--- src/rtl/divider_unit_rv_if.sv ---
// -----------------------------------------------------------------------------
// divider_unit_rv_if
// Handshake bundle between the mult/div dispatch logic (master) and the
// divide engine (slave).
//
//   in_valid / in_ready    operand handshake (master -> slave)
//   usigned                1 = unsigned divide, 0 = signed divide
//   dividend / divisor     operands, WIDTH bits
//   out_valid / out_ready  result handshake (slave -> master)
//   quotient / reminder    results, WIDTH bits
//   div_by_zero            result came from a zero divisor
//   overflow               result came from signed MIN / -1
// -----------------------------------------------------------------------------
interface divider_unit_rv_if #(
  parameter int WIDTH = 32
);
  logic             in_valid;
  logic             in_ready;
  logic             usigned;
  logic [WIDTH-1:0] dividend;
  logic [WIDTH-1:0] divisor;
  logic             out_valid;
  logic             out_ready;
  logic [WIDTH-1:0] quotient;
  logic [WIDTH-1:0] reminder;
  logic             div_by_zero;
  logic             overflow;

  modport master (
    output in_valid, usigned, dividend, divisor, out_ready,
    input  in_ready, out_valid, quotient, reminder, div_by_zero, overflow
  );

  modport slave (
    input  in_valid, usigned, dividend, divisor, out_ready,
    output in_ready, out_valid, quotient, reminder, div_by_zero, overflow
  );
endinterface

--- src/rtl/divider_unit_rv.sv ---
// -----------------------------------------------------------------------------
// divider_unit_rv
// Iterative restoring divider, signed or unsigned, retiring BITS_PER_CYCLE
// quotient bits per cycle. RISC-V M-extension corner cases (divide by zero,
// signed MIN / -1) bypass the iteration and raise status flags.
//
// Parameters
//   WIDTH           operand/result width, multiple of BITS_PER_CYCLE, >= 8
//   BITS_PER_CYCLE  quotient bits per CALC cycle: 1, 2 or 4
//
// Ports
//   clk   system clock, rising edge
//   rst   asynchronous active-high reset; aborts any operation in flight
//   bus   divider_unit_rv_if.slave handshake bundle (operands, results, flags)
//   busy  high whenever the FSM is not in IDLE
//
// state | meaning
// ------+-------------------------------------------------------------
// IDLE  | in_ready=1, waiting for operands
// CALC  | restoring iterations, N = WIDTH/BITS_PER_CYCLE cycles
// FIX   | apply result signs (or corner-case values), register outputs
// DONE  | result presented; held until out_valid & out_ready
// -----------------------------------------------------------------------------
module divider_unit_rv #(
  parameter int WIDTH          = 32,
  parameter int BITS_PER_CYCLE = 1
) (
  input  logic               clk,
  input  logic               rst,
  divider_unit_rv_if.slave   bus,
  output logic               busy
);

  localparam int N  = WIDTH / BITS_PER_CYCLE;
  localparam int CW = $clog2(N + 1);
  localparam logic [WIDTH-1:0] MIN_VAL = {1'b1, {(WIDTH-1){1'b0}}};

  typedef enum logic [1:0] {
    IDLE = 2'd0,
    CALC = 2'd1,
    FIX  = 2'd2,
    DONE = 2'd3
  } state_t;

  state_t           state;
  logic [CW-1:0]    cnt;
  logic [WIDTH-1:0] rem_q;     // partial remainder between iterations
  logic [WIDTH-1:0] quo_q;     // dividend shifting out, quotient shifting in
  logic [WIDTH-1:0] dvs_q;     // |divisor|
  logic             neg_quo;
  logic             neg_rem;
  logic             dz_pend;
  logic             ov_pend;

  logic             in_ready_q;
  logic             out_valid_q;
  logic [WIDTH-1:0] quotient_q;
  logic [WIDTH-1:0] reminder_q;
  logic             dz_q;
  logic             ov_q;

  assign bus.in_ready    = in_ready_q;
  assign bus.out_valid   = out_valid_q;
  assign bus.quotient    = quotient_q;
  assign bus.reminder    = reminder_q;
  assign bus.div_by_zero = dz_q;
  assign bus.overflow    = ov_q;

  // Operand conditioning at accept time. MIN has no positive counterpart in
  // WIDTH signed bits, but -MIN == MIN is exactly |MIN| read as unsigned.
  logic             dvd_neg;
  logic             dvs_neg;
  logic [WIDTH-1:0] abs_dvd;
  logic [WIDTH-1:0] abs_dvs;
  logic             dvs_zero;
  logic             sgn_ovf;

  assign dvd_neg  = !bus.usigned && bus.dividend[WIDTH-1];
  assign dvs_neg  = !bus.usigned && bus.divisor[WIDTH-1];
  assign abs_dvd  = dvd_neg ? -bus.dividend : bus.dividend;
  assign abs_dvs  = dvs_neg ? -bus.divisor  : bus.divisor;
  assign dvs_zero = (bus.divisor == '0);
  assign sgn_ovf  = !bus.usigned && (bus.dividend == MIN_VAL) && (bus.divisor == '1);

  // BITS_PER_CYCLE restoring steps per clock. The shifted remainder needs
  // WIDTH+1 bits because it can reach 2*divisor-1 before the subtract.
  logic [WIDTH-1:0] r_nx;
  logic [WIDTH-1:0] q_nx;
  logic [WIDTH:0]   r_sh;

  always_comb begin
    r_nx = rem_q;
    q_nx = quo_q;
    r_sh = '0;
    for (int i = 0; i < BITS_PER_CYCLE; i++) begin
      r_sh = {r_nx, q_nx[WIDTH-1]};
      q_nx = {q_nx[WIDTH-2:0], 1'b0};
      if (r_sh >= {1'b0, dvs_q}) begin
        r_sh    = r_sh - {1'b0, dvs_q};
        q_nx[0] = 1'b1;
      end
      // after a restoring step the remainder is below the divisor, so the
      // top bit is always zero here
      r_nx = r_sh[WIDTH-1:0];
    end
  end

  always_ff @(posedge clk or posedge rst) begin
    if (rst) begin
      state       <= IDLE;
      cnt         <= '0;
      rem_q       <= '0;
      quo_q       <= '0;
      dvs_q       <= '0;
      neg_quo     <= 1'b0;
      neg_rem     <= 1'b0;
      dz_pend     <= 1'b0;
      ov_pend     <= 1'b0;
      in_ready_q  <= 1'b1;
      out_valid_q <= 1'b0;
      busy        <= 1'b0;
      quotient_q  <= '0;
      reminder_q  <= '0;
      dz_q        <= 1'b0;
      ov_q        <= 1'b0;
    end else begin
      case (state)
        IDLE: begin
          if (bus.in_valid) begin
            in_ready_q <= 1'b0;
            busy       <= 1'b1;
            dvs_q      <= abs_dvs;
            cnt        <= CW'(N);
            if (dvs_zero) begin
              // raw dividend passes through untouched, in both modes
              quo_q   <= '1;
              rem_q   <= bus.dividend;
              neg_quo <= 1'b0;
              neg_rem <= 1'b0;
              dz_pend <= 1'b1;
              ov_pend <= 1'b0;
              state   <= FIX;
            end else if (sgn_ovf) begin
              quo_q   <= MIN_VAL;
              rem_q   <= '0;
              neg_quo <= 1'b0;
              neg_rem <= 1'b0;
              dz_pend <= 1'b0;
              ov_pend <= 1'b1;
              state   <= FIX;
            end else begin
              quo_q   <= abs_dvd;
              rem_q   <= '0;
              neg_quo <= dvd_neg ^ dvs_neg;
              neg_rem <= dvd_neg;
              dz_pend <= 1'b0;
              ov_pend <= 1'b0;
              state   <= CALC;
            end
          end
        end

        CALC: begin
          rem_q <= r_nx;
          quo_q <= q_nx;
          cnt   <= cnt - 1'b1;
          if (cnt == CW'(1)) begin
            state <= FIX;
          end
        end

        FIX: begin
          quotient_q <= neg_quo ? -quo_q : quo_q;
          reminder_q <= neg_rem ? -rem_q : rem_q;
          dz_q       <= dz_pend;
          ov_q       <= ov_pend;
          state      <= DONE;
        end

        DONE: begin
          // out_valid is registered off DONE entry, so the first DONE cycle
          // is a settle cycle for the freshly registered results
          if (!out_valid_q) begin
            out_valid_q <= 1'b1;
          end else if (bus.out_ready) begin
            out_valid_q <= 1'b0;
            in_ready_q  <= 1'b1;
            busy        <= 1'b0;
            state       <= IDLE;
          end
        end

        default: begin
          state       <= IDLE;
          in_ready_q  <= 1'b1;
          out_valid_q <= 1'b0;
          busy        <= 1'b0;
        end
      endcase
    end
  end

endmodule

--- src/flat_wrapper.sv ---
// flat-port wrapper written by rule: the top's interface ports become plain ports
module divider_unit_rv_flat 
#(
  parameter int WIDTH          = 32,
  parameter int BITS_PER_CYCLE = 1
)
  (clk, rst, busy, bus_in_valid, bus_usigned, bus_dividend, bus_divisor, bus_out_ready, bus_in_ready, bus_out_valid, bus_quotient, bus_reminder, bus_div_by_zero, bus_overflow);
  divider_unit_rv_if #(.WIDTH(WIDTH)) bus_i ();
  input  logic clk;
  input  logic rst;
  output logic busy;
  input wire logic [$bits(bus_i.in_valid)-1:0] bus_in_valid;
  input wire logic [$bits(bus_i.usigned)-1:0] bus_usigned;
  input wire logic [$bits(bus_i.dividend)-1:0] bus_dividend;
  input wire logic [$bits(bus_i.divisor)-1:0] bus_divisor;
  input wire logic [$bits(bus_i.out_ready)-1:0] bus_out_ready;
  output wire logic [$bits(bus_i.in_ready)-1:0] bus_in_ready;
  output wire logic [$bits(bus_i.out_valid)-1:0] bus_out_valid;
  output wire logic [$bits(bus_i.quotient)-1:0] bus_quotient;
  output wire logic [$bits(bus_i.reminder)-1:0] bus_reminder;
  output wire logic [$bits(bus_i.div_by_zero)-1:0] bus_div_by_zero;
  output wire logic [$bits(bus_i.overflow)-1:0] bus_overflow;
  assign bus_i.in_valid = bus_in_valid;
  assign bus_i.usigned = bus_usigned;
  assign bus_i.dividend = bus_dividend;
  assign bus_i.divisor = bus_divisor;
  assign bus_i.out_ready = bus_out_ready;
  assign bus_in_ready = bus_i.in_ready;
  assign bus_out_valid = bus_i.out_valid;
  assign bus_quotient = bus_i.quotient;
  assign bus_reminder = bus_i.reminder;
  assign bus_div_by_zero = bus_i.div_by_zero;
  assign bus_overflow = bus_i.overflow;
  divider_unit_rv #(.WIDTH(WIDTH), .BITS_PER_CYCLE(BITS_PER_CYCLE)) u_core (.clk(clk), .rst(rst), .bus(bus_i), .busy(busy));
endmodule
--- config.mk ---
export PLATFORM = ihp-sg13g2
export DESIGN_NAME = divider_unit_rv_flat
export DESIGN_NICKNAME = d
export VERILOG_FILES = /design/src/rtl/divider_unit_rv_if.sv /design/src/rtl/divider_unit_rv.sv /design/src/flat_wrapper.sv
export SDC_FILE = /design/constraint.sdc
export NUM_CORES = 1
export LEC_CHECK = 0
export ABC_AREA = 0
export BUFFER_PORTS_ARGS = -buffer_cell sg13g2_buf_2
export CAP_MARGIN = 30
export CORE_MARGIN = 24
export CORE_UTILIZATION = 45
export DETAILED_ROUTE_END_ITERATION = 12
export PLACE_DENSITY = 0.7
export SYNTH_ARGS = -nofsm -noshare
export SYNTH_HDL_FRONTEND = slang
export SYNTH_SLANG_ARGS = --single-unit
--- constraint.sdc ---
create_clock -name clk -period 5 [get_ports clk]
set_input_delay 0.5 -clock clk [delete_from_list [all_inputs] [get_ports clk]]
set_output_delay 0.5 -clock clk [all_outputs]
set_load 0.05 [all_outputs]
-- After elaboration in Yosys (flattened, before gate mapping)
Index checks and enable logic that the tools add are counted.
- register bits: 177
- input port bits: 69
- output and inout bits: 69
- word-level logic and storage cells: 86
- add/subtract/negate cells: 6
- $lt $le $gt $ge: 1
- eq/ne operators: 10
- multiplexer cells: 39
- bitwise gates (word level): 1
- reductions and logical operators: 13
- operator list (operator ; number):
    32-bit 2-to-1 mux ; 10
    32-bit negator ; 4
    32-bit case mux with 2 select lines ; 2
    32-bit == test (second input constant) ; 2
    33-bit by 32-bit >= comparator with 1-bit output ; 1
    32-bit zero test ; 1
    32-bit subtractor ; 1
    1-bit 2-to-1 mux ; 16
    2-bit 2-to-1 mux ; 6
    6-bit case mux with 2 select lines ; 1
    2-bit case mux with 4 select lines ; 1
    4-bit AND reduction ; 2
    6-bit by 1-bit == test with 1-bit output (second input constant) ; 1
    6-bit 2-to-1 mux ; 1
    6-bit by 1-bit subtractor with 6-bit output (second input constant) ; 1
    2-bit == test (second input constant) ; 2
    1-bit logical AND ; 4
    2-bit by 1-bit inequality test with 1-bit output (second input constant) ; 2
    2-bit inequality test (second input constant) ; 2
    1-bit case mux with 2 select lines ; 2
    2-bit AND reduction ; 2
    2-bit nonzero test ; 2
    2-bit by 1-bit == test with 1-bit output (second input constant) ; 1
    2-bit zero test ; 1
    other kinds (2) ; 2

-- Longest topological paths before layout
Gate-level depths: netlist of run 1.
- depth after elaboration: 7
- mapped depth: 17

-- Worst setup path after synthesis of run 1
OpenSTA, ideal clock, no wires.
- kind: input to register
- from: input port bus_divisor[2]
- to: register u_core.rem_q[18]
- arrival: 2354 ps
- required time: 4862 ps
- path slack: 2507 ps
- cell stages on the path: 15
- buffers on the path: 2
- path through: nor3_2 nand4_1 nor4_2 nand4_1 or4_1 buf_4 or3_2 nor3_2 nand2b_2 nor2_2 nand2b_2 nor2_2 buf_8 a21oi_2 a221oi_1
- word-level cells in the longest chain between the ends: 4
- RTL lines (element ; RTL line ; source):
    from (decl) ; flat_wrapper.sv:15 ; input wire logic [$bits(bus_i.divisor)-1:0] bus_divisor;
    32-bit zero test ; divider_unit_rv.sv:82 ; assign dvs_zero = (bus.divisor == '0);
    32-bit 2-to-1 mux ; divider_unit_rv.sv:134 ; if (dvs_zero) begin
    32-bit 2-to-1 mux ; divider_unit_rv.sv:129 ; if (bus.in_valid) begin
    32-bit case mux with 2 select lines ; divider_unit_rv.sv:127 ; case (state)
    to (signal assigned) ; divider_unit_rv.sv:137 ; rem_q <= bus.dividend;
    to (signal assigned) ; divider_unit_rv.sv:164 ; rem_q <= r_nx;
    to (decl) ; divider_unit_rv.sv:47 ; logic [WIDTH-1:0] rem_q;
No other way between the ends. The select of a mux whose other input is x is not followed.
A chain may end at the register's enable or synchronous reset.

-- Worst setup path after layout of run 1
- from: register u_core.rem_q[8]
- to: register u_core.rem_q[4]
- word-level cells in the longest chain between the ends: 3
- RTL lines (element ; RTL line ; source):
    33-bit by 32-bit >= comparator with 1-bit output ; divider_unit_rv.sv:98 ; if (r_sh >= {1'b0, dvs_q}) begin
    32-bit 2-to-1 mux ; divider_unit_rv.sv:98 ;
    32-bit case mux with 2 select lines ; divider_unit_rv.sv:127 ;
No other way between the ends.

==> results of run 1 <==
[critical path, cell delays in order, from the launching register on]
cell      delay [ns]
dfrbpq_1        0.32
nor2b_1         0.19
nor4_1          0.19
nand4_1         0.18
or3_1           0.22
and3_1          0.11
o21ai_1         0.24
a221oi_1        0.18
nor4_2          0.25
o21ai_1         0.20
buf_1           0.18
buf_1           0.17
a21oi_1         0.13
xor2_1          0.13
a221oi_1        0.08
a21oi_1         0.08
[logic make-up after synthesis]
group	Yosys count	synth area share
simple gates	535	0.2193
compound gates	396	0.1812
buf+inv	199	0.06967
xor+xnor	192	0.1279
flops	177	0.3978
mux	5	0.004162
[metal layers]
metal   wire (um)  GRT usage  up-vias
Metal1          -          -     5628
Metal3      23310     0.1520      251
Metal2      23490     0.1980     5108
Metal4       1753   0.004282        4
Metal5         53          0        -
[worst max-delay path by stage]
stage	startpoint	to	slack, ns	cells past startpoint
detailed placement	bus_divisor[0]	u_core.quo_q[12]$_DFFE_PP0P_	1.86	15
global route	u_core.rem_q[8]$_DFFE_PP0P_	u_core.rem_q[4]$_DFFE_PP0P_	1.83	15
floorplan	rst	u_core.bus.div_by_zero$_DFFE_PP0P_	1.29	1
finish	u_core.rem_q[8]$_DFFE_PP0P_	u_core.rem_q[4]$_DFFE_PP0P_	2.02	15
CTS	u_core.rem_q[8]$_DFFE_PP0P_	u_core.rem_q[4]$_DFFE_PP0P_	2.09	15
global placement	bus_divisor[0]	u_core.quo_q[12]$_DFFE_PP0P_	1.94	15
[report_power, final]
part / switching, mW / internal [mW] / total (mW)
Sequential: 0.468 / 2.88 / 3.34
Clock: 0.476 / 0.958 / 1.44
Combinational: 2.17 / 1.42 / 3.59
[cells in the final DEF, fill, tap and decap left out, types with 7 or more instances in the layout]
cell,count
nand2b_1,46
nor4_1,10
o21ai_1,195
nor3_1,30
nor2b_1,38
or4_1,8
or2_1,31
inv_1,85
xnor2_1,116
xor2_1,76
nand3_1,21
buf_8,33
buf_2,137
or3_1,8
nor4_2,9
dfrbpq_1,177
and2_1,13
buf_1,123
a21oi_1,114
buf_16,16
a21o_1,16
nand2_1,181
nor3_2,7
nor2_1,81
a22oi_1,24
a221oi_1,46
nand4_1,27
[cell type report]
cell class / instances / area share
multi-input cells: 1128 / 0.4760
inverters: 71 / 0.01592
clock inverters: 15 / 0.003348
flip-flops and latches: 177 / 0.3555
repair buffers: 260 / 0.08756
clock buffers: 49 / 0.06167
[state kept, by name (all words and copies together) (netlist names)]
register and count:
u_core.state 2, u_core.bus.out_valid 1, u_core.neg_quo 1, u_core.quo_q 32, u_core.bus.reminder 32, u_core.cnt 6
u_core.busy 1, u_core.ov_pend 1, u_core.dz_pend 1, u_core.rem_q 32, u_core.bus.div_by_zero 1, u_core.bus.overflow 1
u_core.neg_rem 1, u_core.bus.in_ready 1, u_core.bus.quotient 32, u_core.dvs_q 32
==> qor.tcl, run 1 <==
set qor(tapcell.inserted) 0
set qor(die_x_um) 268.1
set qor(final-setup-viol-count) 0
set qor(synthesis.nets) 1573
set qor(whs_path_depth) 2
set qor(grt_max_degree) 17
set qor(period_needed_ns) 2.979
set qor(power.static_leakage_nw) 1567
set qor(setup_repair_after_global_routing_missed_its_margin) {false}
set qor(setup.worst_path.class) {reg2reg}
set qor(layout-drive-gt1-share) 0.1276
set qor(area_of_the_die_um2) 71870
set qor(seq_area_um2) 8671
set qor(cp_data_arrival_time_ns) 3.22
set qor(worstHoldEndpoint) {u_core.bus.reminder[13]$_DFFE_PP0P_}
set qor(effective_utilization_at_floorplan) 0.4602
set qor(drtIter0Drc) 603
set qor(total_power_mw) 8.366
set qor(post_place_cells) 1636
set qor(vias) 10991
set qor(numPortBuffers) 137
set qor(number_of_filler_instances_in_the_final_layout) 2760
set qor(synth_area_leaders) {dfrbpq_1 (40%), o21ai_1 (8.1%), xnor2_1 (7.7%)}
set qor(critical_path_peak_fanout) 8
set qor(post-route-period-util) 0.5958
set qor(number_of_top_level_design_ports) 138
set qor(outcome) {complete, but fails checks}
set qor(hold_ws_ns) 0.2811
set qor(nNetsFinal) 1756
set qor(synth_ff_type) {dfrbpq_1}
set qor(multiInputGateArea_um2) 11610
set qor(netlist-cell-type-count) 39
set qor(timing.max_cap.violations) 0
set qor(setup.reg_to_reg.worst_slack_ns) 2.02
set qor(timing.critical_path.to_type) {flop}
set qor(achievable-frequency_mhz) 335.7
set qor(tritoncts_clock_tree) {built}
set qor(critical_path.reg2reg.startpoint) {u_core.rem_q[8]$_DFFE_PP0P_}
set qor(hold_vio_cnt_final) 0
set qor(dieHeight_um) 268.1
set qor(max-slew-margin-rel) 0.7614
set qor(drtAntennaViolNets) 0
set qor(sort_of_element_at_the_start_of_the_critical_path) {flop}
set qor(postPlaceCellArea_um2) 22800
set qor(cp.required_ns) 5.24
set qor(place_hpwl_um) 39110
set qor(viasPerCell) 6.465
set qor(postCtsResizedCells) 0
set qor(synth_top_area_frac) 0.3978
set qor(syn-cell-area_um2) 21800
set qor(ys_seq_elements) 177
set qor(cts_root_buf) {buf_8}
set qor(core.rowCount) 57
set qor(cts_setup_buffers) 0
set qor(vias_in_the_first_global_route) 11191
set qor(cts-htree-levels) 5
set qor(pre_cts_ws_ns) 1.859
set qor(number_of_max_fanout_violations_in_the_final_report) 1
set qor(violations) {fanout limit}
set qor(clock_sinks) 177
set qor(clock_path_buffers) 3
set qor(cts.hold.buffers_added) 0
set qor(timing_max_transition_violations_final) 0
set qor(global_route.usage.total) 0.08744
set qor(core_region_area_um2) 47370
set qor(stdcell_area_um2) 24390
set qor(antennaDiodeCount) 0
set qor(cellPowerDensity_nw_per_um2) 343.0
set qor(clk_pin_slew_ns) 0.03
set qor(setup_slack_ns) 2.021
set qor(antenna_violations_before_repair) 0
set qor(place_congestion) 0.5514
set qor(yosys.area.top_type) {dfrbpq_1}
set qor(firstDrtPassIters) 5
set qor(min_from) {u_core.bus.reminder[13]$_DFFE_PP0P_}
set qor(ys_warn_count) 1
set qor(fin_cells) 1700
set qor(fin_skew_ns) 0.006316
set qor(layout.core_utilization) 0.5149
set qor(ff2ff_path_depth) 15
set qor(post_synth.cell_area_avg_um2) 14.49
set qor(peakVddDrop_uv) 7314
set qor(avgRoutedWirePerCell_um) 28.60
set qor(syn_inst) 1504
set qor(grt_first_pass_wirelength_um) 74580
set qor(setup_tns_ns) 0
set qor(yosys-top-cells-count) {o21ai_1 (195), nand2_1 (181), dfrbpq_1 (177)}
set qor(overflow) 0
set qor(post-synth-top-count-cell) {o21ai_1}
set qor(growth_of_design_area_from_synthesis_to_finish_pct) 11.89
set qor(clkLatencyLatePin_ns) 0.38
set qor(yosysSeqAreaShare) 0.3978
set qor(max_slew.worst_pin.slew_ns) 0.5983
set qor(end_of_the_worst_register_to_register_path) {u_core.rem_q[4]$_DFFE_PP0P_}
set qor(hp-class) {reg2reg}
set qor(cts_buffers) 49
set qor(post-route-drc-count) 0
set qor(final_wl_um) 48610
Power figures use the tool's default switching activity.
==> inputs of run 2 (changes only) <==
--- a/config.mk
+++ b/config.mk
@@ -11,7 +11,7 @@
 export CORE_MARGIN = 24
 export CORE_UTILIZATION = 45
 export DETAILED_ROUTE_END_ITERATION = 12
-export PLACE_DENSITY = 0.7
+export PLACE_DENSITY = 0.73
 export SYNTH_ARGS = -nofsm -noshare
 export SYNTH_HDL_FRONTEND = slang
 export SYNTH_SLANG_ARGS = --single-unit
==> constraint.sdc (replaced) <==
create_clock -name clk -period 2.45 [get_ports clk]
set_input_delay 0.245 -clock clk [delete_from_list [all_inputs] [get_ports clk]]
set_output_delay 0.245 -clock clk [all_outputs]
set_load 0.05 [all_outputs]
==> run 2 against run 1 <==
The run still ends with fanout limit unresolved. First-iteration DRC count rose by 10%. Worst hold slack got worse by 0.17 ns. Via count rose by 5.2%. Non-clock buffer count rose by 116. Largest power group unchanged. Highest routed layer unchanged.
==> qor.tcl, run 2 (synthesis results as in run 1) <==
set qor(pre_cts_ws_ns) -0.06374 ;# -1.922 ns
set qor(p_switching_mw) 6.781 ;# +120%
set qor(antenna_violations_before_repair) 0 ;# unchanged
set qor(violations) {fanout limit}
set qor(cts.hold.buffers_added) 0 ;# unchanged
set qor(setup_repair_after_global_routing_missed_its_margin) {true}
set qor(p_clk_frac) 0.162 ;# -0.010
set qor(cts_buffers) 49 ;# unchanged
set qor(hold_ws_ns) 0.1147 ;# -0.1664 ns
set qor(timing_max_transition_violations_final) 0 ;# unchanged
set qor(seq_power_share) 0.373 ;# -0.027
set qor(layout.core_utilization) 0.5394 ;# +0.02448
set qor(timing.critical_path.to_type) {flop}
set qor(numPortBuffers) 137 ;# unchanged
set qor(core_region_area_um2) 47370 ;# unchanged
set qor(place_hpwl_um) 40400 ;# +3.3%
set qor(number_of_top_level_design_ports) 138 ;# unchanged
set qor(growth_of_design_area_from_synthesis_to_finish_pct) 17.21
set qor(fin_skew_ns) 0.008676 ;# +0.002360 ns
set qor(final_cell_mix) {buf_1 (217), o21ai_1 (195), nand2_1 (181)}
set qor(cts_root_buf) {buf_8}
set qor(number_of_filler_instances_in_the_final_layout) 2668 ;# -3.3%
set qor(global_route.usage.total) 0.08969 ;# +0.002252
set qor(dieHeight_um) 268.1 ;# unchanged
set qor(firstDrtPassIters) 4 ;# -1
set qor(clock_path_buffers) 3 ;# unchanged
set qor(cpPeakStageDelay_ns) 0.21 ;# -0.11 ns
set qor(core.rowCount) 57 ;# unchanged
set qor(cellPowerDensity_nw_per_um2) 708.3 ;# +110%
set qor(clk_pin_slew_ns) 0.03 ;# about the same
set qor(viasPerCell) 6.367 ;# -1.5%
set qor(wl_metal2_um) 25150 ;# +7.1%
set qor(tapcell.inserted) 0 ;# unchanged
set qor(achievable-frequency_mhz) 417.1 ;# +24%
set qor(die_x_um) 268.1 ;# unchanged
set qor(post-route-drc-count) 0 ;# unchanged
set qor(max-slew-margin-rel) 0.7960 ;# +0.03461
set qor(period_needed_ns) 2.398 ;# -0.5811 ns
set qor(worst_path_cell_with_the_longest_stage_delay) {nor4_2}
set qor(area_of_the_die_um2) 71870 ;# unchanged
set qor(peakVddDrop_uv) 15160 ;# +110%
set qor(number_of_max_fanout_violations_in_the_final_report) 1 ;# unchanged
set qor(grt_first_pass_wirelength_um) 76670 ;# +2.8%
set qor(setup_slack_ns) 0.05230 ;# -1.969 ns
set qor(clock_sinks) 177 ;# unchanged
set qor(final-setup-viol-count) 0 ;# unchanged
set qor(metal4RoutedLength_um) 2041 ;# +16%
set qor(outcome) {complete, but fails checks}
set qor(stdcell_area_um2) 25550 ;# +4.8%
set qor(tritoncts_clock_tree) {built}
set qor(grt_max_degree) 17 ;# unchanged
set qor(drtIter0Drc) 663 ;# +10%
set qor(hp-class) {in2reg}
set qor(sort_of_element_at_the_start_of_the_critical_path) {flop}
set qor(power.static_leakage_nw) 1515 ;# -3.3%
set qor(setup.worst_path.class) {reg2reg}
set qor(cp_cell_sequence) {xor2_1 -> nor4_2 -> nand4_1 -> or3_1 -> and3_1 -> o21ai_1 -> buf_2 -> a221oi_1 -> nor4_2 -> o21ai_1 -> buf_8 -> buf_8 -> a21oi_1 -> xor2_1 -> a22oi_1 -> a21oi_1}
set qor(power.share.combinational) 0.465 ;# +0.036
set qor(metal3WireLength_um) 23670 ;# +1.5%
set qor(place_congestion) 0.5309 ;# -3.7%
set qor(avgRoutedWirePerCell_um) 28.06 ;# -1.9%
set qor(nNetsFinal) 1872 ;# +6.6%
set qor(timing.max_cap.violations) 0 ;# unchanged
set qor(max_slew.worst_pin.slew_ns) 0.5115 ;# -0.08679 ns
set qor(drtAntennaViolNets) 0 ;# unchanged
set qor(multiInputGateArea_um2) 11720 ;# +0.98%
set qor(clkLatencyLatePin_ns) 0.37 ;# about the same
set qor(cp_data_arrival_time_ns) 2.64 ;# -0.58 ns
set qor(power.switching_fraction) 0.3747 ;# +0.002807
set qor(critical_path_peak_fanout) 7 ;# -1
set qor(layout-drive-gt1-share) 0.1498 ;# +0.02213
set qor(cellInternalPower_mw) 11.31 ;# +120%
set qor(final_wl_um) 50960 ;# +4.8%
set qor(mostFrequentLayoutCell) {buf_1}
set qor(overflow) 0 ;# unchanged
set qor(vias_in_the_first_global_route) 11387 ;# +1.8%
set qor(effective_utilization_at_floorplan) 0.4602 ;# unchanged
set qor(postPlaceCellArea_um2) 23330 ;# +2.3%
set qor(antennaDiodeCount) 0 ;# unchanged
set qor(cts-htree-levels) 5 ;# unchanged
set qor(hold_vio_cnt_final) 0 ;# unchanged
set qor(seq_area_um2) 8691 ;# +0.23%
set qor(vias) 11562 ;# +5.2%
set qor(post-route-period-util) 0.9787 ;# +0.3829
set qor(cp.required_ns) 2.70 ;# -2.54 ns
==> run 2: final cells by class <==
cell class / count / share of cell area
timing repair buffer: 376 / 0.1236
clock buffer: 49 / 0.05887
multi-input combinational: 1128 / 0.4588
clock inverter: 15 / 0.003196
inverter: 71 / 0.01527
sequential: 177 / 0.3402
==> run 2: final timing paths <==
| check | depth (start not counted) | slack [ns] | startpoint | endpoint |
|---|---|---|---|---|
| setup / recovery | 16 | 0.05 | u_core.rem_q[13]$_DFFE_PP0P_ | u_core.rem_q[3]$_DFFE_PP0P_ |
| hold / removal | 3 | 0.11 | bus_divisor[20] | u_core.dvs_q[20]$_DFFE_PP0P_ |
| setup reg to reg | 16 | 0.05 | u_core.rem_q[13]$_DFFE_PP0P_ | u_core.rem_q[3]$_DFFE_PP0P_ |
| hold reg to reg | 2 | 0.28 | u_core.bus.quotient[29]$_DFFE_PP0P_ | u_core.bus.quotient[29]$_DFFE_PP0P_ |
| max in group asynchronous | 5 | 1.51 | rst | u_core.rem_q[22]$_DFFE_PP0P_ |
| min in group asynchronous | 3 | 0.31 | rst | u_core.rem_q[26]$_DFFE_PP0P_ |
==> run 2: power by group through the flow <==
stage	Clock, mW	Sequential [mW]	Combinational [mW]
2_1_floorplan	0	7.08	5.31
3_3_place_gp	0	6.72	7.45
3_5_place_dp	0	6.75	7.66
4_1_cts	2.95	6.73	7.70
5_1_grt	3.08	6.88	9.16
6_report	2.93	6.75	8.41
==> run 2: per-stage QoR <==
stage               TNS, ns  std cells  power [mW]
finish                    0       1816       18.10
global route         -1.462       1816       19.13
CTS                       0       1767       17.37
detailed placement  -0.1713       1703       14.41
global placement          0       1703       14.16
floorplan                 0       1504       12.39
==> run 2: routing by layer <==
| layer | part of all wire | global-route usage |
|---|---|---|
| Metal2 | 0.49 | 0.2113 |
| Metal3 | 0.46 | 0.1516 |
| Metal4 | 0.040 | 0.001725 |
| Metal5 | 0.0019 | 0 |
==> run 2: repair_timing <==
| item | 4_1_cts | 5_1_grt |
|---|---|---|
| setup endpoints to repair | 0 | 41 |
| setup buffers | 0 | 51 |
| resized for setup | 0 | 51 |
| endpoints found under the hold margin | 0 | 0 |
==> run 2: worst max-delay path: cells and delay by family (launching register included) <==
family          cells  cell delay [ns]
simple gates        5             0.87
buf+inv             3             0.32
xor+xnor            2             0.28
compound gates      6             0.60
flops               1             0.19
==> inputs of run 3 (changes only) <==
==> constraint.sdc (replaced) <==
create_clock -name clk -period 2.45 [get_ports clk]
set_input_delay 0.1225 -clock clk [delete_from_list [all_inputs] [get_ports clk]]
set_output_delay 0.1225 -clock clk [all_outputs]
set_load 0.05 [all_outputs]
==> run 3 against run 2 <==
Utilization increased by 1.3 points. First-iteration DRC count increased by 24%. Flip-flop and latch count unchanged. Die area unchanged. Sequential power decreased by 0.7%. Worst hold slack got worse by 0.10 ns. The flow finishes with violations (fanout limit, setup timing). Final cell count increased by 1.7%. Clock power about the same. Largest cell class unchanged.
==> qor.tcl, run 3 (synthesis results as in run 1) <==
set qor(metal4RoutedLength_um) 2211 ;# +8.3%
set qor(cp_data_arrival_time_ns) 2.70 ;# +0.06 ns
set qor(number_of_max_fanout_violations_in_the_final_report) 1 ;# unchanged
set qor(cp.required_ns) 2.70 ;# about the same
set qor(clock_sinks) 177 ;# unchanged
set qor(drtIter0Drc) 822 ;# +24%
set qor(viasPerCell) 6.323 ;# -0.68%
set qor(dieHeight_um) 268.1 ;# unchanged
set qor(seq_power_share) 0.367 ;# -0.006
set qor(power.static_leakage_nw) 1499 ;# -1.1%
set qor(grt_first_pass_wirelength_um) 75870 ;# -1.0%
set qor(tritoncts_clock_tree) {built}
set qor(clkLatencyLatePin_ns) 0.38 ;# about the same
set qor(max_slew.worst_pin.slew_ns) 0.6459 ;# +0.1344 ns
set qor(post-route-drc-count) 0 ;# unchanged
set qor(core.rowCount) 57 ;# unchanged
set qor(cts_buffers) 49 ;# unchanged
set qor(cpPeakStageDelay_ns) 0.24 ;# +0.03 ns
set qor(final_cell_mix) {buf_1 (217), o21ai_1 (195), nand2_1 (179)}
set qor(post-route-period-util) 1.003 ;# +0.02393
set qor(place_congestion) 0.5329 ;# +0.38%
set qor(worst_path_cell_with_the_longest_stage_delay) {a221oi_1}
set qor(place_hpwl_um) 40200 ;# -0.50%
set qor(ff2ff_path_depth) 15 ;# -1
set qor(p_switching_mw) 6.845 ;# +0.95%
set qor(timing.max_cap.violations) 0 ;# unchanged
set qor(nNetsFinal) 1902 ;# +1.6%
set qor(power.switching_fraction) 0.3750 ;# about the same
set qor(grt_max_degree) 17 ;# unchanged
set qor(clock_path_buffers) 3 ;# unchanged
set qor(tapcell.inserted) 0 ;# unchanged
set qor(cellPowerDensity_nw_per_um2) 697.5 ;# -1.5%
set qor(critPathBufInv) 2 ;# -1
set qor(sort_of_element_at_the_start_of_the_critical_path) {flop}
set qor(period_needed_ns) 2.456 ;# +0.05863 ns
set qor(mostFrequentLayoutCell) {buf_1}
set qor(cellInternalPower_mw) 11.41 ;# +0.82%
set qor(peakVddDrop_uv) 13420 ;# -11%
set qor(layout-drive-gt1-share) 0.1528 ;# +0.002983
set qor(clk_pin_slew_ns) 0.03 ;# about the same
set qor(violations) {fanout limit, setup timing}
set qor(count_of_cell_instances_traversed_by_the_critical_path) 15 ;# -1
set qor(drtAntennaViolNets) 0 ;# unchanged
set qor(p_clk_frac) 0.161 ;# about the same
set qor(overflow) 0 ;# unchanged
set qor(hold_vio_cnt_final) 0 ;# unchanged
set qor(antennaDiodeCount) 0 ;# unchanged
set qor(cp_cell_sequence) {nor2b_2 -> a221oi_1 -> a221oi_1 -> or3_1 -> and3_2 -> o21ai_1 -> a221oi_1 -> nor4_2 -> o21ai_1 -> buf_8 -> buf_16 -> a21oi_2 -> xnor2_1 -> a221oi_1 -> a21oi_1}
set qor(setup_repair_after_global_routing_missed_its_margin) {true}
set qor(final_wl_um) 51000 ;# about the same
set qor(growth_of_design_area_from_synthesis_to_finish_pct) 20.05
set qor(antenna_violations_before_repair) 0 ;# unchanged
set qor(area_of_the_die_um2) 71870 ;# unchanged
set qor(timing_max_transition_violations_final) 0 ;# unchanged
set qor(fin_skew_ns) 0.006757 ;# -0.001918 ns
set qor(power.share.combinational) 0.472 ;# +0.007
set qor(number_of_top_level_design_ports) 138 ;# unchanged
set qor(cts-htree-levels) 5 ;# unchanged
set qor(metal3WireLength_um) 23730 ;# +0.25%
set qor(whs_path_depth) 3 ;# unchanged
set qor(vias_in_the_first_global_route) 11274 ;# -0.99%
set qor(setup.worst_path.class) {reg2reg}
set qor(numPortBuffers) 137 ;# unchanged
set qor(max-slew-margin-rel) 0.7424 ;# -0.05361
set qor(achievable-frequency_mhz) 407.1 ;# -2.4%
set qor(crit_top_cell) {a221oi_1}
set qor(global_route.usage.total) 0.08898 ;# -0.0007111
set qor(setup_slack_ns) -0.006325 ;# -0.05863 ns
set qor(effective_utilization_at_floorplan) 0.4602 ;# unchanged
set qor(outcome) {complete, but fails checks}
set qor(layout.core_utilization) 0.5525 ;# +0.01310
set qor(vias) 11673 ;# +0.96%
set qor(avgRoutedWirePerCell_um) 27.62 ;# -1.5%
set qor(fin_cells) 1846 ;# +1.7%
set qor(firstDrtPassIters) 5 ;# +1
set qor(die_x_um) 268.1 ;# unchanged
set qor(core_region_area_um2) 47370 ;# unchanged
set qor(top_family_by_delay_on_critical_path) {compound AO/OA/AOI/OAI gates}
set qor(cts_root_buf) {buf_8}
set qor(timing.critical_path.to_type) {flop}
set qor(wl_metal2_um) 25030 ;# -0.47%
set qor(hp-class) {in2reg}
set qor(critical_path_peak_fanout) 7 ;# unchanged
set qor(final-setup-viol-count) 2 ;# +2
set qor(post_place_cells) 1711 ;# +0.47%
[run 3: changes by cell type in the layout (fill, tap and decap cells not counted), sizes merged]
cell / delta
dlygate4sd3: +27
buf: +3
[run 3: what timing repair did]
action / CTS / global route
hold buffers: 24 / 3
gates cloned: 0 / 0
pin swaps: 7 / 62
setup endpoints to repair: 27 / 62
resized for setup: 2 / 66
setup buffers: 2 / 42
endpoints found under the hold margin: 26 / 3
[run 3: metrics by stage]
step | power [mW] | worst slack [ns] | TNS, ns | instance area (um2) | hold WS, ns
finish | 18.25 | -0.006325 | -0.008124 | 26170 | 0.01253
global route | 19.23 | -0.1428 | -2.830 | 26170 | 0.0001046
CTS | 17.38 | 0.003818 | 0 | 25390 | 0.00002789
detailed placement | 14.38 | -0.1216 | -1.643 | 23380 | 0.2749
global placement | 14.15 | 0.02460 | 0 | 23380 | 0.2732
floorplan | 12.39 | 0.2148 | 0 | 21800 | 0.2181
[run 3: final timing paths]
kind	to	start	slack (ns)
setup / recovery	u_core.rem_q[6]$_DFFE_PP0P_	u_core.dvs_q[0]$_DFFE_PP0P_	-0.006
hold / removal	u_core.dvs_q[26]$_DFFE_PP0P_	bus_divisor[26]	0.01
setup reg to reg	u_core.rem_q[6]$_DFFE_PP0P_	u_core.dvs_q[0]$_DFFE_PP0P_	-0.006
hold reg to reg	u_core.bus.quotient[19]$_DFFE_PP0P_	u_core.bus.quotient[19]$_DFFE_PP0P_	0.28
max in group asynchronous	u_core.bus.quotient[5]$_DFFE_PP0P_	rst	1.64
min in group asynchronous	u_core.quo_q[26]$_DFFE_PP0P_	rst	0.04
[run 3: area by class of cell]
type	count	area, um2
inverter	71	393.7
fill	2609	21200
multi-input combinational	1128	11780
clock buffer	49	1504
sequential	177	8682
clock inverter	15	81.65
timing repair buffer	406	3730
[run 3: power by group through the flow]
| stage | registers, mW | clock network, mW | logic (mW) |
|---|---|---|---|
| global placement | 6.67 | 0 | 7.48 |
| finish | 6.70 | 2.95 | 8.61 |
| CTS | 6.67 | 2.95 | 7.75 |
| global route | 6.82 | 3.09 | 9.33 |
| detailed placement | 6.70 | 0 | 7.68 |
| floorplan | 7.08 | 0 | 5.31 |
[run 3: tightest hold or removal path, cell delays in order]
cell	delay (ns)
buf_2	0.08
xnor2_1	0.09
o21ai_1	0.05
[run 3: metal layers]
metal | GRT usage | part of all wire
Metal2 | 0.2116 | 0.49
Metal3 | 0.1500 | 0.47
Metal4 | 0.0002379 | 0.043
Metal5 | 0 | 0.00049
